### config.mk
export PLATFORM = ihp-sg13g2
export DESIGN_NAME = cam_dvp_pattern_gen
export DESIGN_NICKNAME = d
export VERILOG_FILES = /design/src/rtl/cam_pkg.sv /design/src/rtl/cam_pclk_div.sv /design/src/rtl/cam_dvp_pattern_gen.sv
export SDC_FILE = /design/constraint.sdc
export NUM_CORES = 1
export LEC_CHECK = 0
export BUFFER_PORTS_ARGS = -buffer_cell sg13g2_buf_4
export CORE_MARGIN = 20
export CORE_UTILIZATION = 60
export DETAILED_ROUTE_END_ITERATION = 16
export GPL_ROUTABILITY_DRIVEN = 0
export PLACE_DENSITY = 0.82
export SLEW_MARGIN = 20
export SYNTH_ARGS = -nofsm -noshare
export SYNTH_HDL_FRONTEND = slang
export SYNTH_HIERARCHICAL = 1
export SYNTH_SLANG_ARGS = --single-unit
### constraint.sdc
create_clock -name i_board_clk -period 4.2 [get_ports i_board_clk]
set_input_delay 0.21 -clock i_board_clk [delete_from_list [all_inputs] [get_ports i_board_clk]]
set_output_delay 0.21 -clock i_board_clk [all_outputs]
set_load 0.01 [all_outputs]
### src/rtl/cam_pkg.sv
// Shared types and helpers for the DVP camera pattern source.
package cam_pkg;

  typedef enum logic [2:0] {
    ST_IDLE   = 3'd0,
    ST_VSYNC  = 3'd1,
    ST_VBACK  = 3'd2,
    ST_ACTIVE = 3'd3,
    ST_VFRONT = 3'd4
  } cam_state_e;

  typedef enum logic [1:0] {
    PAT_CONST   = 2'd0,
    PAT_HRAMP   = 2'd1,
    PAT_VBARS   = 2'd2,
    PAT_CHECKER = 2'd3
  } cam_pattern_e;

  // Takes only gray[7:2]; the two LSBs never reach any RGB565 channel.
  function automatic logic [15:0] gray_to_rgb565(input logic [7:2] gray_hi);
    return {gray_hi[7:3], gray_hi[7:2], gray_hi[7:3]};
  endfunction

endpackage

### src/rtl/cam_pclk_div.sv
// Free-running PCLK divider with a strobe on the board cycle where PCLK falls.
module cam_pclk_div #(
  parameter int unsigned PCLK_DIV = 2
) (
  input  logic clk,
  input  logic rst,
  output logic pclk,
  output logic fall_stb
);

  localparam int unsigned CNT_W = (PCLK_DIV > 1) ? $clog2(PCLK_DIV) : 1;

  logic [CNT_W-1:0] cnt_q;
  logic             tick;

  assign tick     = (32'(cnt_q) == PCLK_DIV - 1);
  assign fall_stb = tick & pclk;

  always_ff @(posedge clk) begin
    if (rst) begin
      cnt_q <= '0;
      pclk  <= 1'b0;
    end else if (tick) begin
      cnt_q <= '0;
      pclk  <= ~pclk;
    end else begin
      cnt_q <= cnt_q + CNT_W'(1);
    end
  end

endmodule

### src/rtl/cam_dvp_pattern_gen.sv
// DVP camera source: full frames with blanking and selectable test patterns.
module cam_dvp_pattern_gen
  import cam_pkg::*;
#(
  parameter int unsigned ACT_W     = 640,
  parameter int unsigned ACT_H     = 480,
  parameter int unsigned BPP       = 2,
  parameter int unsigned H_BLANK   = 144,
  parameter int unsigned VS_LINES  = 3,
  parameter int unsigned V_BACK    = 17,
  parameter int unsigned V_FRONT   = 10,
  parameter int unsigned PCLK_DIV  = 2,
  parameter logic [7:0]  CONST_VAL = 8'd8
) (
  input  logic        i_board_clk,
  input  logic        i_rst,
  input  logic        i_enable,
  input  logic [1:0]  i_pattern,
  output logic        o_cam_pclk,
  output logic        o_cam_vsync,
  output logic        o_cam_href,
  output logic [7:0]  o_cam_data,
  output logic        o_frame_done,
  output logic [15:0] o_frame_cnt
);

  localparam int unsigned ACT_BYTES = ACT_W * BPP;
  localparam int unsigned LINE      = ACT_BYTES + H_BLANK;
  localparam int unsigned COL_W     = (LINE > 1) ? $clog2(LINE) : 1;
  localparam int unsigned ROW_W     = 16;

  // Zero-length phases are skipped; ST_IDLE here marks "frame finished".
  localparam cam_state_e AFTER_ACT = (V_FRONT > 0) ? ST_VFRONT : ST_IDLE;
  localparam cam_state_e AFTER_VB  = (ACT_H > 0)   ? ST_ACTIVE : AFTER_ACT;
  localparam cam_state_e AFTER_VS  = (V_BACK > 0)  ? ST_VBACK  : AFTER_VB;
  localparam cam_state_e FIRST_ST  = (VS_LINES > 0) ? ST_VSYNC : AFTER_VS;

  function automatic int unsigned state_len(input cam_state_e s);
    case (s)
      ST_VSYNC:  return VS_LINES;
      ST_VBACK:  return V_BACK;
      ST_ACTIVE: return ACT_H;
      ST_VFRONT: return V_FRONT;
      default:   return 1;
    endcase
  endfunction

  function automatic cam_state_e next_run(input cam_state_e s);
    case (s)
      ST_VSYNC:  return AFTER_VS;
      ST_VBACK:  return AFTER_VB;
      ST_ACTIVE: return AFTER_ACT;
      default:   return ST_IDLE;
    endcase
  endfunction

  logic fall_stb;

  cam_pclk_div #(
    .PCLK_DIV (PCLK_DIV)
  ) u_pclk_div (
    .clk      (i_board_clk),
    .rst      (i_rst),
    .pclk     (o_cam_pclk),
    .fall_stb (fall_stb)
  );

  cam_state_e       state_q, state_d;
  cam_pattern_e     pat_q, pat_d;
  logic [COL_W-1:0] col_q, col_d;
  logic [ROW_W-1:0] row_q, row_d;
  logic             frame_end, frame_start;

  logic [8:0]  col_ext;
  logic [7:0]  x8;
  logic [7:0]  pix;
  logic [15:0] rgb;
  logic [7:0]  pix_byte;
  logic        vsync_d, href_d;
  logic [7:0]  data_d;

  // Next-state: timing advances one PCLK period per falling strobe.
  always_comb begin
    state_d     = state_q;
    col_d       = col_q;
    row_d       = row_q;
    pat_d       = pat_q;
    frame_end   = 1'b0;
    frame_start = 1'b0;
    if (state_q == ST_IDLE) begin
      if (i_enable) begin
        state_d     = FIRST_ST;
        frame_start = 1'b1;
      end
    end else if (col_q == COL_W'(LINE - 1)) begin
      col_d = '0;
      if (32'(row_q) == state_len(state_q) - 1) begin
        row_d   = '0;
        state_d = next_run(state_q);
        if (state_d == ST_IDLE) begin
          frame_end = 1'b1;
          if (i_enable) begin
            state_d     = FIRST_ST;
            frame_start = 1'b1;
          end
        end
      end else begin
        row_d = row_q + ROW_W'(1);
      end
    end else begin
      col_d = col_q + COL_W'(1);
    end
    if (frame_start) pat_d = cam_pattern_e'(i_pattern);
  end

  // Outputs decoded from the next timing position so they register together.
  always_comb begin
    col_ext = 9'(col_d);
    x8      = (BPP == 2) ? col_ext[8:1] : col_ext[7:0];
    case (pat_d)
      PAT_CONST: pix = CONST_VAL;
      PAT_HRAMP: pix = x8;
      PAT_VBARS: pix = x8[5] ? 8'hFF : 8'h00;
      default:   pix = (x8[4] ^ row_d[4]) ? 8'hFF : 8'h00;
    endcase
    rgb = gray_to_rgb565(pix[7:2]);
    if (BPP == 2) pix_byte = col_d[0] ? rgb[7:0] : rgb[15:8];
    else          pix_byte = pix;
    vsync_d = (state_d == ST_VSYNC);
    href_d  = (state_d == ST_ACTIVE) && (32'(col_d) < ACT_BYTES);
    data_d  = href_d ? pix_byte : 8'h00;
  end

  // Register stage: everything except the done pulse moves on the PCLK fall.
  always_ff @(posedge i_board_clk) begin
    if (i_rst) begin
      state_q      <= ST_IDLE;
      pat_q        <= PAT_CONST;
      col_q        <= '0;
      row_q        <= '0;
      o_cam_vsync  <= 1'b0;
      o_cam_href   <= 1'b0;
      o_cam_data   <= 8'h00;
      o_frame_done <= 1'b0;
      o_frame_cnt  <= 16'h0000;
    end else begin
      o_frame_done <= fall_stb & frame_end;
      if (fall_stb) begin
        state_q     <= state_d;
        pat_q       <= pat_d;
        col_q       <= col_d;
        row_q       <= row_d;
        o_cam_vsync <= vsync_d;
        o_cam_href  <= href_d;
        o_cam_data  <= data_d;
        if (frame_end) o_frame_cnt <= o_frame_cnt + 16'd1;
      end
    end
  end

endmodule

### ihp-sg13g2_excerpts/config.mk
# Excerpt of ihp-sg13g2/config.mk
# The design's config.mk overrides what is set with ?=.
export DONT_USE_CELLS += \
sg13g2_lgcp_1 \
sg13g2_sighold \
sg13g2_slgcp_1 \
sg13g2_dfrbp_2
export CORE_MARGIN ?= 17.5
export PLACE_DENSITY ?= 0.65
export MIN_ROUTING_LAYER    ?= Metal2
export MAX_ROUTING_LAYER    ?= Metal5
### ihp-sg13g2_excerpts/tech.lef
# Excerpt of ihp-sg13g2/lef/sg13g2_tech.lef
LAYER Metal1
  TYPE ROUTING ;
  DIRECTION HORIZONTAL ;
  PITCH 0.42 ;
  WIDTH 0.16 ;
END Metal1
LAYER Metal2
  TYPE ROUTING ;
  DIRECTION VERTICAL ;
  PITCH 0.48 ;
  WIDTH 0.20 ;
END Metal2
LAYER Metal3
  TYPE ROUTING ;
  DIRECTION HORIZONTAL ;
  PITCH 0.42 ;
  WIDTH 0.20 ;
END Metal3
LAYER Metal4
  TYPE ROUTING ;
  DIRECTION VERTICAL ;
  PITCH 0.48 ;
  WIDTH 0.20 ;
END Metal4
LAYER Metal5
  TYPE ROUTING ;
  DIRECTION HORIZONTAL ;
  PITCH 0.42 ;
  WIDTH 0.20 ;
END Metal5
# Excerpt of ihp-sg13g2/lef/sg13g2_stdcell.lef
SITE CoreSite
  CLASS CORE ;
  SIZE 0.48 BY 3.78 ;
END CoreSite
### ihp-sg13g2_excerpts/setRC.tcl
# Excerpt of ihp-sg13g2/setRC.tcl
# Resistance in kohm and capacitance in pF, per um of wire. Final timing uses extracted values instead.
set_layer_rc -layer Metal2 -resistance 2.53519E-03 -capacitance 1.69121E-04
set_layer_rc -layer Metal3 -resistance 1.54329E-03 -capacitance 1.82832E-04
set_layer_rc -layer Metal4 -resistance 6.31424E-04 -capacitance 1.66454E-04
set_layer_rc -layer Metal5 -resistance 6.84051E-04 -capacitance 8.57431E-05
set_wire_rc -signal -resistance 2.07259E-03 -capacitance 1.73072E-04
set_wire_rc -clock -resistance 2.48603E-03 -capacitance 1.44812E-04
### ihp-sg13g2_excerpts/cells.lib
/* Excerpt of the cell library that the flow read, with its values unchanged. Cells: for some kinds
   of gate, the type with the most instances after synthesis (run 1). Some cells of the worst setup
   path after layout (run 1) are included. Delay tables are given for some arcs of that path. Other
   cells, attributes and tables are omitted. */
/* ihp-sg13g2/lib/sg13g2_stdcell_typ_1p20V_25C.lib */
library (sg13g2_stdcell_typ_1p20V_25C) {
  delay_model : table_lookup;
  capacitive_load_unit (1,pf);
  leakage_power_unit : "1pW";
  time_unit : "1ns";
  voltage_unit : "1V";
  nom_temperature : 25;
  nom_voltage : 1.2;
  operating_conditions (sg13g2_stdcell_typ_1p20V_25C) {
    process : 1;
    temperature : 25;
    voltage : 1.2;
  }
  lu_table_template (TIMING_DELAY_7x7ds1) {
    variable_1 : input_net_transition;
    variable_2 : total_output_net_capacitance;
  }
  cell (sg13g2_a21oi_2) {
    area : 14.5152;
    pin (Y) {
      direction : "output";
      function : "!((A1*A2)+B1)";
      timing () {
        related_pin : "A2";
        timing_sense : negative_unate;
        timing_type : combinational;
        cell_rise (TIMING_DELAY_7x7ds1) {
          index_1 ("0.0186, 0.0966, 0.174, 0.3294, 0.6408, 1.263, 2.5074");
          index_2 ("0.001, 0.0468, 0.078, 0.1296, 0.216, 0.36, 0.6");
          values ( \
            "0.0509954, 0.185723, 0.276053, 0.425305, 0.674506, 1.09062, 1.78287", \
            "0.0785486, 0.218856, 0.309313, 0.458601, 0.708429, 1.12431, 1.81796", \
            "0.0945351, 0.246691, 0.338073, 0.487466, 0.737381, 1.15398, 1.84574", \
            "0.115043, 0.29586, 0.39299, 0.545452, 0.796008, 1.21197, 1.90491", \
            "0.139365, 0.374467, 0.487033, 0.653668, 0.913164, 1.33236, 2.02566", \
            "0.166534, 0.485578, 0.62723, 0.82579, 1.11708, 1.55978, 2.26214", \
            "0.203125, 0.633946, 0.824522, 1.08217, 1.43557, 1.9471, 2.70491" \
          );
        }
      }
    }
    pin (A1) {
      direction : "input";
      capacitance : 0.00581304;
    }
    pin (A2) {
      direction : "input";
      capacitance : 0.00608028;
    }
    pin (B1) {
      direction : "input";
      capacitance : 0.00564011;
    }
  }
  cell (sg13g2_dfrbpq_1) {
    area : 48.9888;
    cell_leakage_power : 510.516;
    pin (Q) {
      direction : "output";
      function : "IQ";
    }
    pin (CLK) {
      direction : "input";
      capacitance : 0.00276968;
    }
    pin (D) {
      direction : "input";
      capacitance : 0.00141962;
    }
    pin (RESET_B) {
      direction : "input";
      capacitance : 0.00508666;
    }
    ff (IQ,IQN) {
      clear : "RESET_B'";
      clocked_on : "CLK";
      next_state : "D";
    }
  }
  cell (sg13g2_nand2_1) {
    area : 7.2576;
    cell_leakage_power : 81.2456;
    pin (Y) {
      direction : "output";
      function : "!(A*B)";
    }
    pin (A) {
      direction : "input";
      capacitance : 0.00288593;
    }
    pin (B) {
      direction : "input";
      capacitance : 0.00297812;
    }
  }
  cell (sg13g2_nor2_1) {
    area : 7.2576;
    cell_leakage_power : 82.9235;
    pin (Y) {
      direction : "output";
      function : "!(A+B)";
    }
    pin (A) {
      direction : "input";
      capacitance : 0.00304068;
    }
    pin (B) {
      direction : "input";
      capacitance : 0.00291906;
    }
  }
  cell (sg13g2_nor3_1) {
    area : 9.072;
    pin (Y) {
      direction : "output";
      function : "!(A+B+C)";
      timing () {
        related_pin : "C";
        timing_sense : negative_unate;
        timing_type : combinational;
        cell_rise (TIMING_DELAY_7x7ds1) {
          index_1 ("0.0186, 0.0966, 0.174, 0.3294, 0.6408, 1.263, 2.5074");
          index_2 ("0.001, 0.0234, 0.039, 0.0648, 0.108, 0.18, 0.3");
          values ( \
            "0.05497, 0.255903, 0.392517, 0.618077, 0.995398, 1.62475, 2.67217", \
            "0.079928, 0.28532, 0.42247, 0.648649, 1.02742, 1.6559, 2.70405", \
            "0.0963977, 0.315647, 0.452484, 0.678887, 1.0568, 1.68655, 2.73439", \
            "0.11943, 0.375461, 0.516709, 0.74326, 1.12112, 1.75048, 2.79877", \
            "0.152682, 0.473243, 0.633798, 0.873176, 1.25466, 1.88333, 2.93113", \
            "0.200094, 0.611651, 0.809913, 1.09075, 1.50509, 2.14683, 3.19143", \
            "0.268871, 0.802406, 1.05985, 1.41127, 1.91209, 2.6306, 3.7215" \
          );
        }
      }
    }
    pin (A) {
      direction : "input";
      capacitance : 0.00301098;
    }
    pin (B) {
      direction : "input";
      capacitance : 0.00302226;
    }
    pin (C) {
      direction : "input";
      capacitance : 0.00289876;
    }
  }
}
* After elaboration in Yosys (flattened, before gate mapping)
Index checks and enable logic that the tools add are counted.
** Cells by class
- Add/sub/neg operators :: 5
- Magnitude comparators :: 1
- Equal/unequal tests :: 10
- Mux-type cells :: 33
- Bitwise logic cells :: 5
- Reduce and logical (&&, ||, !) cells :: 7
** Operator list (number)
- 32-bit 2-to-1 mux :: 2
- 9-bit one-hot mux with 4 select lines :: 1
- 16-bit by 1-bit adder with 16-bit output (second input constant) :: 2
- 16-bit by 32-bit == test with 1-bit output :: 1
- 8-bit 2-to-1 mux :: 4
- 32-bit by 1-bit subtractor with 32-bit output (second input constant) :: 1
- 3-bit 2-to-1 mux :: 9
- 8-bit one-hot mux with 3 select lines :: 1
- 11-bit 2-to-1 mux :: 2
- 16-bit 2-to-1 mux :: 1
- 11-bit by 1-bit adder with 11-bit output (second input constant) :: 1
- 11-bit == test (second input constant) :: 1
- 11-bit less-than comparator (second input constant) :: 1
- 5-bit 2-to-1 mux :: 2
- 3-bit by 2-bit == test with 1-bit output (second input constant) :: 3
- 1-bit 2-to-1 mux :: 9
- 3-bit one-hot mux with 3 select lines :: 1
- 3-bit by 1-bit == test with 1-bit output (second input constant) :: 2
- 3-bit zero test :: 2
- 3-bit == test (second input constant) :: 1
- 3-bit AND reduction :: 1
- 1-bit AND :: 2
- 2-bit by 1-bit == test with 1-bit output (second input constant) :: 1
- 2-bit == test (second input constant) :: 1
- 8 further kinds :: 9
** Word-level totals
- Bits in registers :: 61
- Input bits :: 5
- Output and inout bits :: 28
- Logic and storage cells :: 73

* Depth between registers and ports, before layout
Gate-level depths: netlist (run 1).
- Word-level depth :: 19
- Mapped depth :: 13
- Depth with buffers taken out :: 10

* Modules after synthesis
Netlist (run 1), hierarchy kept.
** By module, submodules not included
- cam_dvp_pattern_gen :: instances 1, cells an instance 430, area each 6587.9 µm², sequential area each 2890.3 µm²
- cam_pclk_div :: instances 1, cells an instance 7, area each 143.3 µm², sequential area each 98.0 µm²

* Least setup slack after synthesis (run 1)
Ideal clock, no wire load.
- Path kind :: register -> register
- From :: register col_q[5]
- To :: register o_frame_cnt[15]
- Library setup time :: 125 ps
- Arrival :: 1808 ps
- Required time :: 4075 ps
- Slack :: 2267 ps
- Cell stages (with the launch flop) :: 14
- Path through :: dfrbpq_1 > buf_16 > or2_1 > nor4_2 > nor2b_2 > and2_2 > buf_8 > and4_1 > buf_2 > and4_1 > buf_8 > nand4_1 > or3_1 > a21oi_2
** Between the ends
- Word-level cells in the longest chain between the ends :: 4
** RTL lines
- start: declaration :: line cam_dvp_pattern_gen.sv:70 : logic [COL_W-1:0] col_q, col_d;
- start signal: assignment :: line cam_dvp_pattern_gen.sv:151 : col_q <= col_d;
- 11-bit == test :: line cam_dvp_pattern_gen.sv:95 : end else if (col_q == COL_W'(LINE - 1)) begin
- 1-bit 2-to-1 mux :: line cam_dvp_pattern_gen.sv:95
- 1-bit 2-to-1 mux :: line cam_dvp_pattern_gen.sv:90 : if (state_q == ST_IDLE) begin
- 2-bit AND reduction (no line)
- end signal: assignment :: line cam_dvp_pattern_gen.sv:156 : if (frame_end) o_frame_cnt <= o_frame_cnt + 16'd1;
- end: declaration :: line cam_dvp_pattern_gen.sv:24 : output logic [15:0] o_frame_cnt
Every way passes these cells.
A chain may end at the register's enable or synchronous reset.

* Final worst setup path (run 1)
- From :: register row_q[0]
- To :: register o_frame_cnt[15]
** Between the ends
- Word-level cells in the longest chain between the ends :: 5
** RTL lines
- start: declaration :: line cam_dvp_pattern_gen.sv:71 : logic [ROW_W-1:0] row_q, row_d;
- start signal: assignment :: line cam_dvp_pattern_gen.sv:152 : row_q <= row_d;
- 16-bit by 32-bit == test with 1-bit output :: line cam_dvp_pattern_gen.sv:97 : if (32'(row_q) == state_len(state_q) - 1) begin
- 1-bit 2-to-1 mux :: line cam_dvp_pattern_gen.sv:97
- 1-bit 2-to-1 mux :: line cam_dvp_pattern_gen.sv:95
- 1-bit 2-to-1 mux :: line cam_dvp_pattern_gen.sv:90
- 2-bit AND reduction (no line)
Every way passes these cells.

* Use of the excerpt's cells after synthesis (run 1)
** Cells by type
- nor2_1 :: number 62, area 450.0 µm²
- dfrbpq_1 :: number 61, area 2988.3 µm²
- nand2_1 :: number 42, area 304.8 µm²
- nor3_1 :: number 13, area 117.9 µm²
- a21oi_2 :: number 1, area 14.5 µm²
- other types (31) :: number 258, area 2855.7 µm²
- all cells :: number 437, area 6731.2 µm²

* Worst setup path after layout (run 1), arc by arc
With extracted wires. A load is pins plus wire; the timer also models wire resistance, so a delay can differ from the table's value at that load.
** Start of the path
- Path kind :: register -> register
- Clock arrival at the launching flip-flop :: 0.3227 ns
** Arcs
- dfrbpq_1 :: arc CLK -> Q, edges rise -> rise, input wire delay 0.0000 ns, input transition 0.0299 ns, load 0.0067 pF, arc delay 0.1782 ns
- buf_1 :: arc A -> X, edges rise -> rise, input wire delay 0.0000 ns, input transition 0.0375 ns, load 0.0319 pF, arc delay 0.1471 ns
- nand4_1 :: arc A -> Y, edges rise -> fall, input wire delay 0.0001 ns, input transition 0.1355 ns, load 0.0232 pF, arc delay 0.2840 ns
- nor3_1 :: arc C -> Y, edges fall -> rise, input wire delay 0.0004 ns, input transition 0.2821 ns, load 0.0046 pF, arc delay 0.1512 ns
- o21ai_1 :: arc A2 -> Y, edges rise -> fall, input wire delay 0.0000 ns, input transition 0.1318 ns, load 0.0042 pF, arc delay 0.0843 ns
- a221oi_1 :: arc C1 -> Y, edges fall -> rise, input wire delay 0.0000 ns, input transition 0.0473 ns, load 0.0271 pF, arc delay 0.2667 ns
- and4_1 :: arc B -> X, edges rise -> rise, input wire delay 0.0004 ns, input transition 0.3901 ns, load 0.0234 pF, arc delay 0.3163 ns
- and4_1 :: arc D -> X, edges rise -> rise, input wire delay 0.0005 ns, input transition 0.1177 ns, load 0.0378 pF, arc delay 0.2984 ns
- nand4_1 :: arc D -> Y, edges rise -> fall, input wire delay 0.0004 ns, input transition 0.1689 ns, load 0.0144 pF, arc delay 0.2370 ns
- or3_1 :: arc C -> X, edges fall -> fall, input wire delay 0.0002 ns, input transition 0.1917 ns, load 0.0085 pF, arc delay 0.1941 ns
- a21oi_2 :: arc A2 -> Y, edges fall -> rise, input wire delay 0.0001 ns, input transition 0.0519 ns, load 0.0031 pF, arc delay 0.0690 ns
** End of the path
- Arrival :: 2.5514 ns
- Required time :: 4.3982 ns
- Slack :: 1.8469 ns

==> reports/qor.txt, run 1 <==
CP Cell Sequence = buf_1, nand4_1, nor3_1, o21ai_1, a221oi_1, and4_1, and4_1, nand4_1, or3_1, a21oi_2
Area grow syn2layout = 15.6%
Status = complete, but fails checks
Initial antenna violation count = 0
Yosys reg bits = 61
CTS tree = built
CTS H-tree lvls = 4
Final slew viol count = 0
Multi-input logic area = 3300 um2
Post-synth top area cell = dfrbpq_1
Grt ovf = 0
Total negative slack = 0 ps
Final min period = 2350 ps
Die W = 146 um
Hold wc startpoint = i_rst
Drt wl/cell = 21.3 um
# DRC = 0
# diodes = 0
CTS sink count = 61
Final Hold Fails = 0
WHS Endpoint = col_q[6]$_SDFFE_PP0P_
Worst r2r src = row_q[0]$_SDFFE_PP0P_
Routed wl Metal4 = 467 um
Post-route insts no fill = 530
Crit path required time = 4400 ps
Layout cell share with drive strength beyond 1 = 10.8%
Largest net degree at the start of global routing = 17
DRT iter0 DRCs = 184
Die Y = 146 um
Worst hold margin = 52.5 ps
Clock Latency Late Sink = 320 ps
Power Dens Cells = 164 nW/um2
Cell row count = 27
Core ar. = 10800 um2
Top-count cell post-synth = nor2_1
Syn Inst Count = 437
Top Layer Used = Metal4
CTS Hold Bufs = 0
Final Skew = 4.53 ps
R2R depth = 10
Placed cell count = 510
First-pass GRT wire length = 18.7 mm
FMAX = 425 MHz
Worst hold path depth = 2
Worst Path Buf+Inv = 1
WL Metal2 = 6.05 mm
Synth area leaders = dfrbpq_1 44%, nor2_1 6.7%, xor2_1 5.6%
Clock buffer count from CTS = 17
Post-CTS Setup Inserts = 0
Max FO, Critical Path = 8
Kind of end point of the critical path = flop
Routed vias/inst = 5.95
VDD IR max = 2.49 mV
Vias after detailed routing = 3152
Detailed placer's ending HPWL = 8.95 mm
Seq/Total Area, Yosys = 44.4%
Clk slew on worst S/H paths = 30 ps
Post-cts resize count = 0
FF+latch area = 2990 um2
# setup viols final = 0
Port buffer count = 32
RSZ-0062 raised after global routing = false
Drt first pass iters = 4
Final worst-path setup slack = 1850 ps
Slowest stage delay, CP = 320 ps
Reg-to-reg endpoint = o_frame_cnt[15]$_SDFFE_PP0P_
Worst slack, placed = 1910 ps
Period utilization = 56.0%
Tap cell count = 0
Hold WC Path Type = in2reg
CP arrival = 2550 ps
# IOs = 33
Worst-Margin Slew = 390 ps
GRT Util Overall = 7.62%
Failing checks = max-fanout violations
Critical Path Source Type = flop
Clock Tree Root = buf_4
Yosys warns = 4
Initial core utilization = 62.5%
Final ANT Viol Nets = 0
Commonest cells in the netlist = 62 x nor2_1, 61 x dfrbpq_1, 42 x nand2_1
Max Cap Viol = 0
Most used DFF post-synth = dfrbpq_1
Synth cell types = 36
Detailed Route WL = 11.3 mm
Final nets = 534
Relative slew slack = 84.4%
Crit path max-delay family = simple AND/OR/NAND/NOR gates
Post-Syn Area = 6730 um2
Max-fanout violation count = 1
Die footprint = 21300 um2
Syn_area_per_cell = 15.4 um2
Number of global-route vias before repair = 3103
Leakage = 227 nW
Worst Path Class, Setup = reg2reg
Metal3 wire length = 4.78 mm
CP max-delay cell = and4_1
Fillers = 506
R2R setup slack = 1850 ps
Max clock buf depth = 2
Share of the synthesized area in the top cell type = 44.4%
[report_power, final]
group	internal [mW]	total [mW]	switching, mW
clock network	0.288	0.444	0.156
logic	0.0121	0.0387	0.0265
registers	0.790	0.792	0.00223
[registers in the layout (all words and copies together) (netlist names), 2 cells and up]
| name | cells |
|---|---|
| state_q | 3 |
| o_frame_cnt | 16 |
| col_q | 11 |
| o_cam_data | 8 |
| pat_q | 2 |
| row_q | 16 |
[cells in the final DEF, fill, tap and decap left out, drive strengths merged]
cell type / n
xnor2: 19
nor2b: 9
a21o: 1
nor3: 14
a221oi: 6
nand3b: 2
buf: 66
or2: 7
mux2: 3
a21oi: 15
a22oi: 5
nand2: 42
xor2: 26
o21ai: 32
and3: 6
and4: 8
inv: 13
dfrbpq: 61
and2: 11
tiehi: 61
nor4: 10
or3: 8
nand2b: 9
nand3: 19
nor2: 64
nand4: 13
[through the flow]
stage,power (mW),utilization (%),instance area [um2]
after floorplan,0.826,-,7160
after global placement,0.836,68.4,7370
after detailed placement,0.837,68.4,7370
after CTS,1.29,72.2,7780
after global routing,1.32,72.2,7780
final,1.28,72.2,7780
[worst max path at each step]
| stage | from | to | slack (ps) | cells past startpoint |
|---|---|---|---|---|
| 5_1_grt | row_q[0]$_SDFFE_PP0P_ | o_cam_data[6]$_SDFFE_PP0P_ | 1680 | 11 |
| 2_1_floorplan | col_q[5]$_SDFFE_PP0P_ | o_frame_cnt[15]$_SDFFE_PP0P_ | 2270 | 13 |
| 6_report | row_q[0]$_SDFFE_PP0P_ | o_frame_cnt[15]$_SDFFE_PP0P_ | 1850 | 10 |
| 3_5_place_dp | row_q[0]$_SDFFE_PP0P_ | o_frame_cnt[15]$_SDFFE_PP0P_ | 1910 | 10 |
| 3_3_place_gp | state_q[2]$_SDFFE_PP0P_ | o_frame_cnt[15]$_SDFFE_PP0P_ | 2030 | 10 |
| 4_1_cts | row_q[0]$_SDFFE_PP0P_ | o_frame_cnt[15]$_SDFFE_PP0P_ | 1890 | 10 |
[area by class of cell]
class	count	area share [%]
Timing Repair Buffer	49	7.55
Sequential cell	61	38.4
Clock inverter	3	0.210
Clock buffer	17	5.04
Tie cell	61	5.69
Inverter	10	0.699
Multi-Input combinational cell	329	42.4
[cell families after synthesis]
family,Yosys count,share of synthesized area (%)
xor+xnor,45,9.70
simple gates,222,29.8
mux,3,0.809
flops,61,44.4
buf+inv,45,6.36
compound gates,59,8.70
other cells,2,0.216
[per-layer routing]
metal / GRT usage (%) / vias to the layer above
Metal5: 0 / -
Metal4: 0.0866 / 0
Metal3: 11.2 / 79
Metal2: 20.4 / 1419
Metal1: - / 1654
Note: power is estimated with default switching activity, not from simulation.
==> inputs of run 2 (changes only) <==
==> constraint.sdc (replaced) <==
create_clock -name i_board_clk -period 2.27 [get_ports i_board_clk]
set_input_delay 0.1135 -clock i_board_clk [delete_from_list [all_inputs] [get_ports i_board_clk]]
set_output_delay 0.1135 -clock i_board_clk [all_outputs]
set_load 0.01 [all_outputs]
==> run 2 against run 1 <==
The run still ends with max-fanout violations unresolved. Non-clock buffer count is 14 higher. Routed wire length is 4.9% higher. Clock skew hardly changed. Worst hold slack better by 14 ps. Critical endpoint is now o_cam_href$_SDFFE_PP0P_. Register-to-register slack worse by 1700 ps.
==> reports/qor.txt, run 2 (synthesis gave the netlist of run 1 again) <==
Max Cap Viol = 0 (unchanged)
Routed wl Metal4 = 598 um (+28%)
P_int = 2.02 mW (+85%)
P_sw = 357 uW (+93%)
Post-route insts no fill = 544 (+2.6%)
Detailed Route WL = 11.9 mm (+4.9%)
Worst-Margin Slew = 328 ps (-62.3 ps)
Worst hold margin = 67.0 ps (+14.4 ps)
# IOs = 33 (unchanged)
Final Power = 2.38 mW (+86%)
Critical Path Source Type = flop
Hold WC Path Type = in2reg
Clk slew on worst S/H paths = 30 ps (about the same)
Final nets = 548 (+2.6%)
Final min period = 2160 ps (-198 ps)
Max clock buf depth = 2 (unchanged)
Failing checks = max-fanout violations
Clock Latency Late Sink = 330 ps (about the same)
Comb pwr share = 3.1% (about the same)
FMAX = 464 MHz (+9.2%)
R2R setup slack = 110 ps (-1730 ps)
WL Metal2 = 6.23 mm (+3.0%)
Initial core utilization = 62.5% (unchanged)
Drt wl/cell = 21.8 um (+2.2%)
Clock buffer count from CTS = 17 (unchanged)
Die Y = 146 um (unchanged)
Core Util, Final = 73.3% (+1.1 points)
Die W = 146 um (unchanged)
CP arrival = 2360 ps (-190 ps)
Initial antenna violation count = 0 (unchanged)
Clock Tree Root = buf_4
Switching Fraction = 15.0% (+0.53 points)
Area after DPL = 7460 um2 (+1.1%)
Worst slack, placed = 128 ps (-1780 ps)
Placed cell count = 521 (+2.2%)
Grt ovf = 0 (unchanged)
Layout cell share with drive strength beyond 1 = 10.8% (+0.091 points)
Power Dens Cells = 301 nW/um2 (+84%)
Cell row count = 27 (unchanged)
Total negative slack = 0 ps (unchanged)
Final worst-path setup slack = 115 ps (-1730 ps)
Kind of end point of the critical path = flop
Area grow syn2layout = 17.3%
First-pass GRT wire length = 19.6 mm (+4.6%)
Die footprint = 21300 um2 (unchanged)
Max FO, Critical Path = 7 (-1)
CTS tree = built
Number of global-route vias before repair = 3193 (+2.9%)
Final ANT Viol Nets = 0 (unchanged)
# DRC = 0 (unchanged)
Metal3 wire length = 5.02 mm (+5.0%)
VDD IR max = 3.26 mV (+31%)
Leakage = 218 nW (-4.0%)
Status = complete, but fails checks
Final Skew = 4.96 ps (+0.435 ps)
RSZ-0062 raised after global routing = true
Crit path required time = 2480 ps (-1920 ps)
Post-route cell area = 7900 um2 (+1.5%)
# setup viols final = 0 (unchanged)
Relative slew slack = 86.9% (+2.5 points)
Final slew viol count = 0 (unchanged)
Vias after detailed routing = 3201 (+1.6%)
Port buffer count = 32 (unchanged)
Sequential share of power = 61.7% (-0.4 points)
Core ar. = 10800 um2 (unchanged)
Max-fanout violation count = 1 (unchanged)
Routed vias/inst = 5.88 (-1.1%)
Clock power share = 35.3% (+0.5 points)
CTS sink count = 61 (unchanged)
DRT iter0 DRCs = 177 (-3.8%)
GRT Util Overall = 7.95% (+0.33 points)
Tap cell count = 0 (unchanged)
# diodes = 0 (unchanged)
Largest registers = o_frame_cnt x16, row_q x16, col_q x11
Drt first pass iters = 4 (unchanged)
CTS H-tree lvls = 4 (unchanged)
Period utilization = 94.9% (+39 points)
Largest net degree at the start of global routing = 17 (unchanged)
Most frequent cells in the layout = 62 x nor2_1, 61 x dfrbpq_1, 61 x tiehi
Final Hold Fails = 0 (unchanged)
Detailed placer's ending HPWL = 9.28 mm (+3.7%)
Worst Path Class, Setup = reg2reg
Most common cell after layout, fill and taps aside = nor2_1
[run 2: cell types whose count changed in the layout (fill, tap and decap cells not counted), sizes merged]
| cell | change |
|---|---|
| buf | +13 |
| dlygate4sd3 | +1 |
[run 2: path summary, 6_finish.rpt]
check / startpoint / cells after the start / endpoint
worst min-delay path: i_pattern[1] / 4 / pat_q[1]$_SDFFE_PP0P_
worst min register to register: u_pclk_div/cnt_q$_SDFF_PP0_ / 1 / u_pclk_div/cnt_q$_SDFF_PP0_
worst max register to register: state_q[0]$_SDFFE_PP0P_ / 11 / o_cam_href$_SDFFE_PP0P_
worst max-delay path: state_q[0]$_SDFFE_PP0P_ / 11 / o_cam_href$_SDFFE_PP0P_
[run 2: timing repair]
action,CTS,global route
setup buffers,0,2
resized for setup,0,1
hold endpoints to repair,2,0
setup endpoints to repair,0,4
hold buffers,1,0
[run 2: layout make-up]
class,instances,area [um2]
timing repair buffer,63,700
fill,521,2880
sequential,61,2990
clock buffer,17,392
tie,61,443
multi-input combinational,329,3300
clock inverter,3,16.3
inverter,10,54.4
[run 2: worst max-delay path: stages, from the launching register on]
cell and delay (ps):
dfrbpq_1 240, inv_1 130, nor4_1 180, a22oi_1 110, a221oi_1 240, buf_1 170, buf_1 170, and2_2 190
xnor2_1 100, or3_1 180, o21ai_1 180, nor2b_1 150
[run 2: power groups by stage]
stage                     sequential [mW]  clock (mW)  combinational [mW]
after detailed placement             1.48           0              0.0693
after CTS                            1.47       0.859              0.0707
after floorplan                      1.48           0              0.0497
after global routing                 1.46       0.903              0.0819
final                                1.47       0.838              0.0729
after global placement               1.48           0              0.0684
[run 2: metal layers]
| layer | share of wire [%] | up-vias | global-route usage (%) |
|---|---|---|---|
| Metal4 | 5.0 | 0 | 0 |
| Metal5 | 0 | - | 0 |
| Metal3 | 42 | 108 | 11.9 |
| Metal1 | - | 1684 | - |
| Metal2 | 53 | 1409 | 21.1 |
==> inputs of run 3 (changes only) <==
--- a/config.mk
+++ b/config.mk
@@ -7,10 +7,10 @@
 export LEC_CHECK = 0
 export BUFFER_PORTS_ARGS = -buffer_cell sg13g2_buf_4
 export CORE_MARGIN = 20
-export CORE_UTILIZATION = 60
+export CORE_UTILIZATION = 30
 export DETAILED_ROUTE_END_ITERATION = 16
 export GPL_ROUTABILITY_DRIVEN = 0
-export PLACE_DENSITY = 0.82
+export MAX_ROUTING_LAYER = Metal4
 export SLEW_MARGIN = 20
 export SYNTH_ARGS = -nofsm -noshare
 export SYNTH_HDL_FRONTEND = slang
==> run 3 against run 2 <==
The flow still finishes with violations (max-fanout violations). Fmax increased by 4.5%. Highest routed layer unchanged. Clock skew increased by 9.5 ps. Die area is 69% higher. Sequential cell count unchanged. Global-route usage down 1.2 points. Non-clock buffer count rose by 4. Largest power group unchanged. Critical endpoint is now o_frame_cnt[15]$_SDFFE_PP0P_. First-iteration DRC count increased by 24%. Worst hold slack gained 31 ps.
==> reports/qor.txt, run 3 (synthesis gave the netlist of run 1 again) <==
Detailed placer's ending HPWL = 9.68 mm (+4.3%)
Critical Path Source Type = flop
Post-route cell area = 8280 um2 (+4.9%)
Final slew viol count = 0 (unchanged)
Detailed Route WL = 12.4 mm (+4.6%)
Max-fanout violation count = 1 (unchanged)
Final min period = 2060 ps (-93.4 ps)
Final Hold Fails = 0 (unchanged)
Initial core utilization = 31.4% (-31 points)
GRT Util Overall = 6.74% (-1.2 points)
Kind of end point of the critical path = flop
Switching Fraction = 15.1% (+0.048 points)
Final nets = 552 (+0.73%)
Port buffer count = 32 (unchanged)
Leakage = 867 nW (+300%)
Worst r2r src = state_q[2]$_SDFFE_PP0P_
Placed cell count = 523 (+0.38%)
Clock power share = 48.5% (+13 points)
Relative slew slack = 88.1% (+1.1 points)
VDD IR max = 6.31 mV (+93%)
Core ar. = 21400 um2 (+99%)
DRT iter0 DRCs = 220 (+24%)
P_sw = 452 uW (+26%)
Hold WC Path Type = in2reg
Area after DPL = 7470 um2 (+0.19%)
First-pass GRT wire length = 20.1 mm (+2.7%)
Area grow syn2layout = 23.0%
Period utilization = 90.8% (-4.1 points)
Max clock buf depth = 2 (unchanged)
Layout cell share with drive strength beyond 1 = 10.8% (-0.079 points)
Die W = 190 um (+30%)
Sequential share of power = 49.0% (-13 points)
Max Cap Viol = 0 (unchanged)
Worst-Margin Slew = 299 ps (-28.6 ps)
Worst slack, placed = 215 ps (+86.9 ps)
R2R setup slack = 210 ps (+90 ps)
Reg-to-reg endpoint = o_frame_cnt[15]$_SDFFE_PP0P_
Clk slew on worst S/H paths = 30 ps (about the same)
Final ANT Viol Nets = 0 (unchanged)
Post-route insts no fill = 548 (+0.74%)
CP arrival = 2230 ps (-130 ps)
Clock buffer count from CTS = 17 (unchanged)
Power Dens Cells = 362 nW/um2 (+20%)
P_int = 2.54 mW (+26%)
CTS H-tree lvls = 4 (unchanged)
# DRC = 0 (unchanged)
Final worst-path setup slack = 208 ps (+93.4 ps)
Drt first pass iters = 4 (unchanged)
Worst hold margin = 97.7 ps (+30.7 ps)
RSZ-0062 raised after global routing = false
Cell row count = 38 (+41%)
# setup viols final = 0 (unchanged)
Comb pwr share = 2.5% (-0.6 points)
Failing checks = max-fanout violations
Worst Path Class, Setup = reg2reg
Status = complete, but fails checks
Max FO, Critical Path = 8 (+1)
Most common cell after layout, fill and taps aside = nor2_1
FMAX = 485 MHz (+4.5%)
Clock Latency Late Sink = 300 ps (-30 ps)
WHS Endpoint = pat_q[1]$_SDFFE_PP0P_
# diodes = 0 (unchanged)
Initial antenna violation count = 0 (unchanged)
Largest net degree at the start of global routing = 17 (unchanged)
# IOs = 33 (unchanged)
R2R depth = 10 (-1)
Clock Tree Root = buf_8
Most frequent cells in the layout = 62 x nor2_1, 61 x dfrbpq_1, 61 x tiehi
Number of global-route vias before repair = 3213 (+0.63%)
Die footprint = 36000 um2 (+69%)
Routed vias/inst = 5.87 (-0.26%)
Largest registers = o_frame_cnt x16, row_q x16, col_q x11
Hold wc startpoint = i_pattern[1]
Tap cell count = 0 (unchanged)
Worst hold path depth = 4 (unchanged)
Drt wl/cell = 22.6 um (+3.8%)
Crit path required time = 2440 ps (-40 ps)
Die Y = 190 um (+30%)
CTS tree = built
Vias after detailed routing = 3216 (+0.47%)
Fillers = 1356 (+160%)
Final Skew = 14.5 ps (+9.51 ps)
CTS sink count = 61 (unchanged)
Total negative slack = 0 ps (unchanged)
Grt ovf = 0 (unchanged)
run 3: cell types whose count changed in the layout (fill, tap and decap cells not counted), sizes merged:
cell | before | now
buf | 79 | 83
run 3: layout make-up:
class                      count  area (um2)  share of cell area, %
clock inverter                 3        16.3                  0.197
tie                           61         443                   5.35
inverter                      10        54.4                  0.657
clock buffer                  17         749                   9.05
timing repair buffer          67         731                   8.83
multi-input combinational    329        3300                   39.8
sequential                    61        2990                   36.1
run 3: critical path, stage by stage, from the launching register on:
cell,delay (ps)
dfrbpq_1,250
buf_2,170
nor3_2,80
buf_1,100
nor2_2,120
and2_2,190
and4_1,240
and4_1,290
nand4_1,230
or3_1,180
a21oi_2,70
run 3: through the flow:
| stage | total power, mW | util [%] |
|---|---|---|
| after floorplan | 1.53 | - |
| after global placement | 1.55 | 34.8 |
| after detailed placement | 1.55 | 34.8 |
| after CTS | 3.03 | 38.5 |
| after global routing | 3.09 | 38.6 |
| final | 3.00 | 38.6 |
run 3: how the worst max path moves through the flow:
stage                       startpoint                            to  slack, ps  depth (start not counted)
6_report       state_q[2]$_SDFFE_PP0P_  o_frame_cnt[15]$_SDFFE_PP0P_        210                         10
2_1_floorplan    col_q[5]$_SDFFE_PP0P_  o_frame_cnt[15]$_SDFFE_PP0P_        340                         13
3_5_place_dp   state_q[2]$_SDFFE_PP0P_    o_cam_data[6]$_SDFFE_PP0P_        220                         10
3_3_place_gp   state_q[2]$_SDFFE_PP0P_    o_cam_data[0]$_SDFFE_PP0P_        280                         10
5_1_grt        state_q[0]$_SDFFE_PP0P_    o_cam_data[6]$_SDFFE_PP0P_         40                         11
4_1_cts        state_q[2]$_SDFFE_PP0P_    o_cam_data[6]$_SDFFE_PP0P_        210                         10
run 3: power groups by stage:
| stage | registers (mW) | logic, mW | clock network (mW) |
|---|---|---|---|
| 2_1_floorplan | 1.48 | 0.0497 | 0 |
| 3_3_place_gp | 1.48 | 0.0709 | 0 |
| 3_5_place_dp | 1.48 | 0.0716 | 0 |
| 4_1_cts | 1.47 | 0.0730 | 1.49 |
| 5_1_grt | 1.47 | 0.0860 | 1.53 |
| 6_report | 1.47 | 0.0752 | 1.45 |
run 3: what timing repair did:
item,in CTS,in global routing
resized for setup,0,0
setup buffers,0,4
hold endpoints to repair,4,0
hold buffers,1,0
endpoints found under the setup margin,0,1
run 3: metal layers:
metal	share of wire [%]	vias to the layer above	GRT usage, %	wire, um
Metal1	-	1684	-	-
Metal4	3.3	0	0	411
Metal5	0	-	-	0
Metal2	53	1451	12.3	6550
Metal3	44	81	7.70	5440
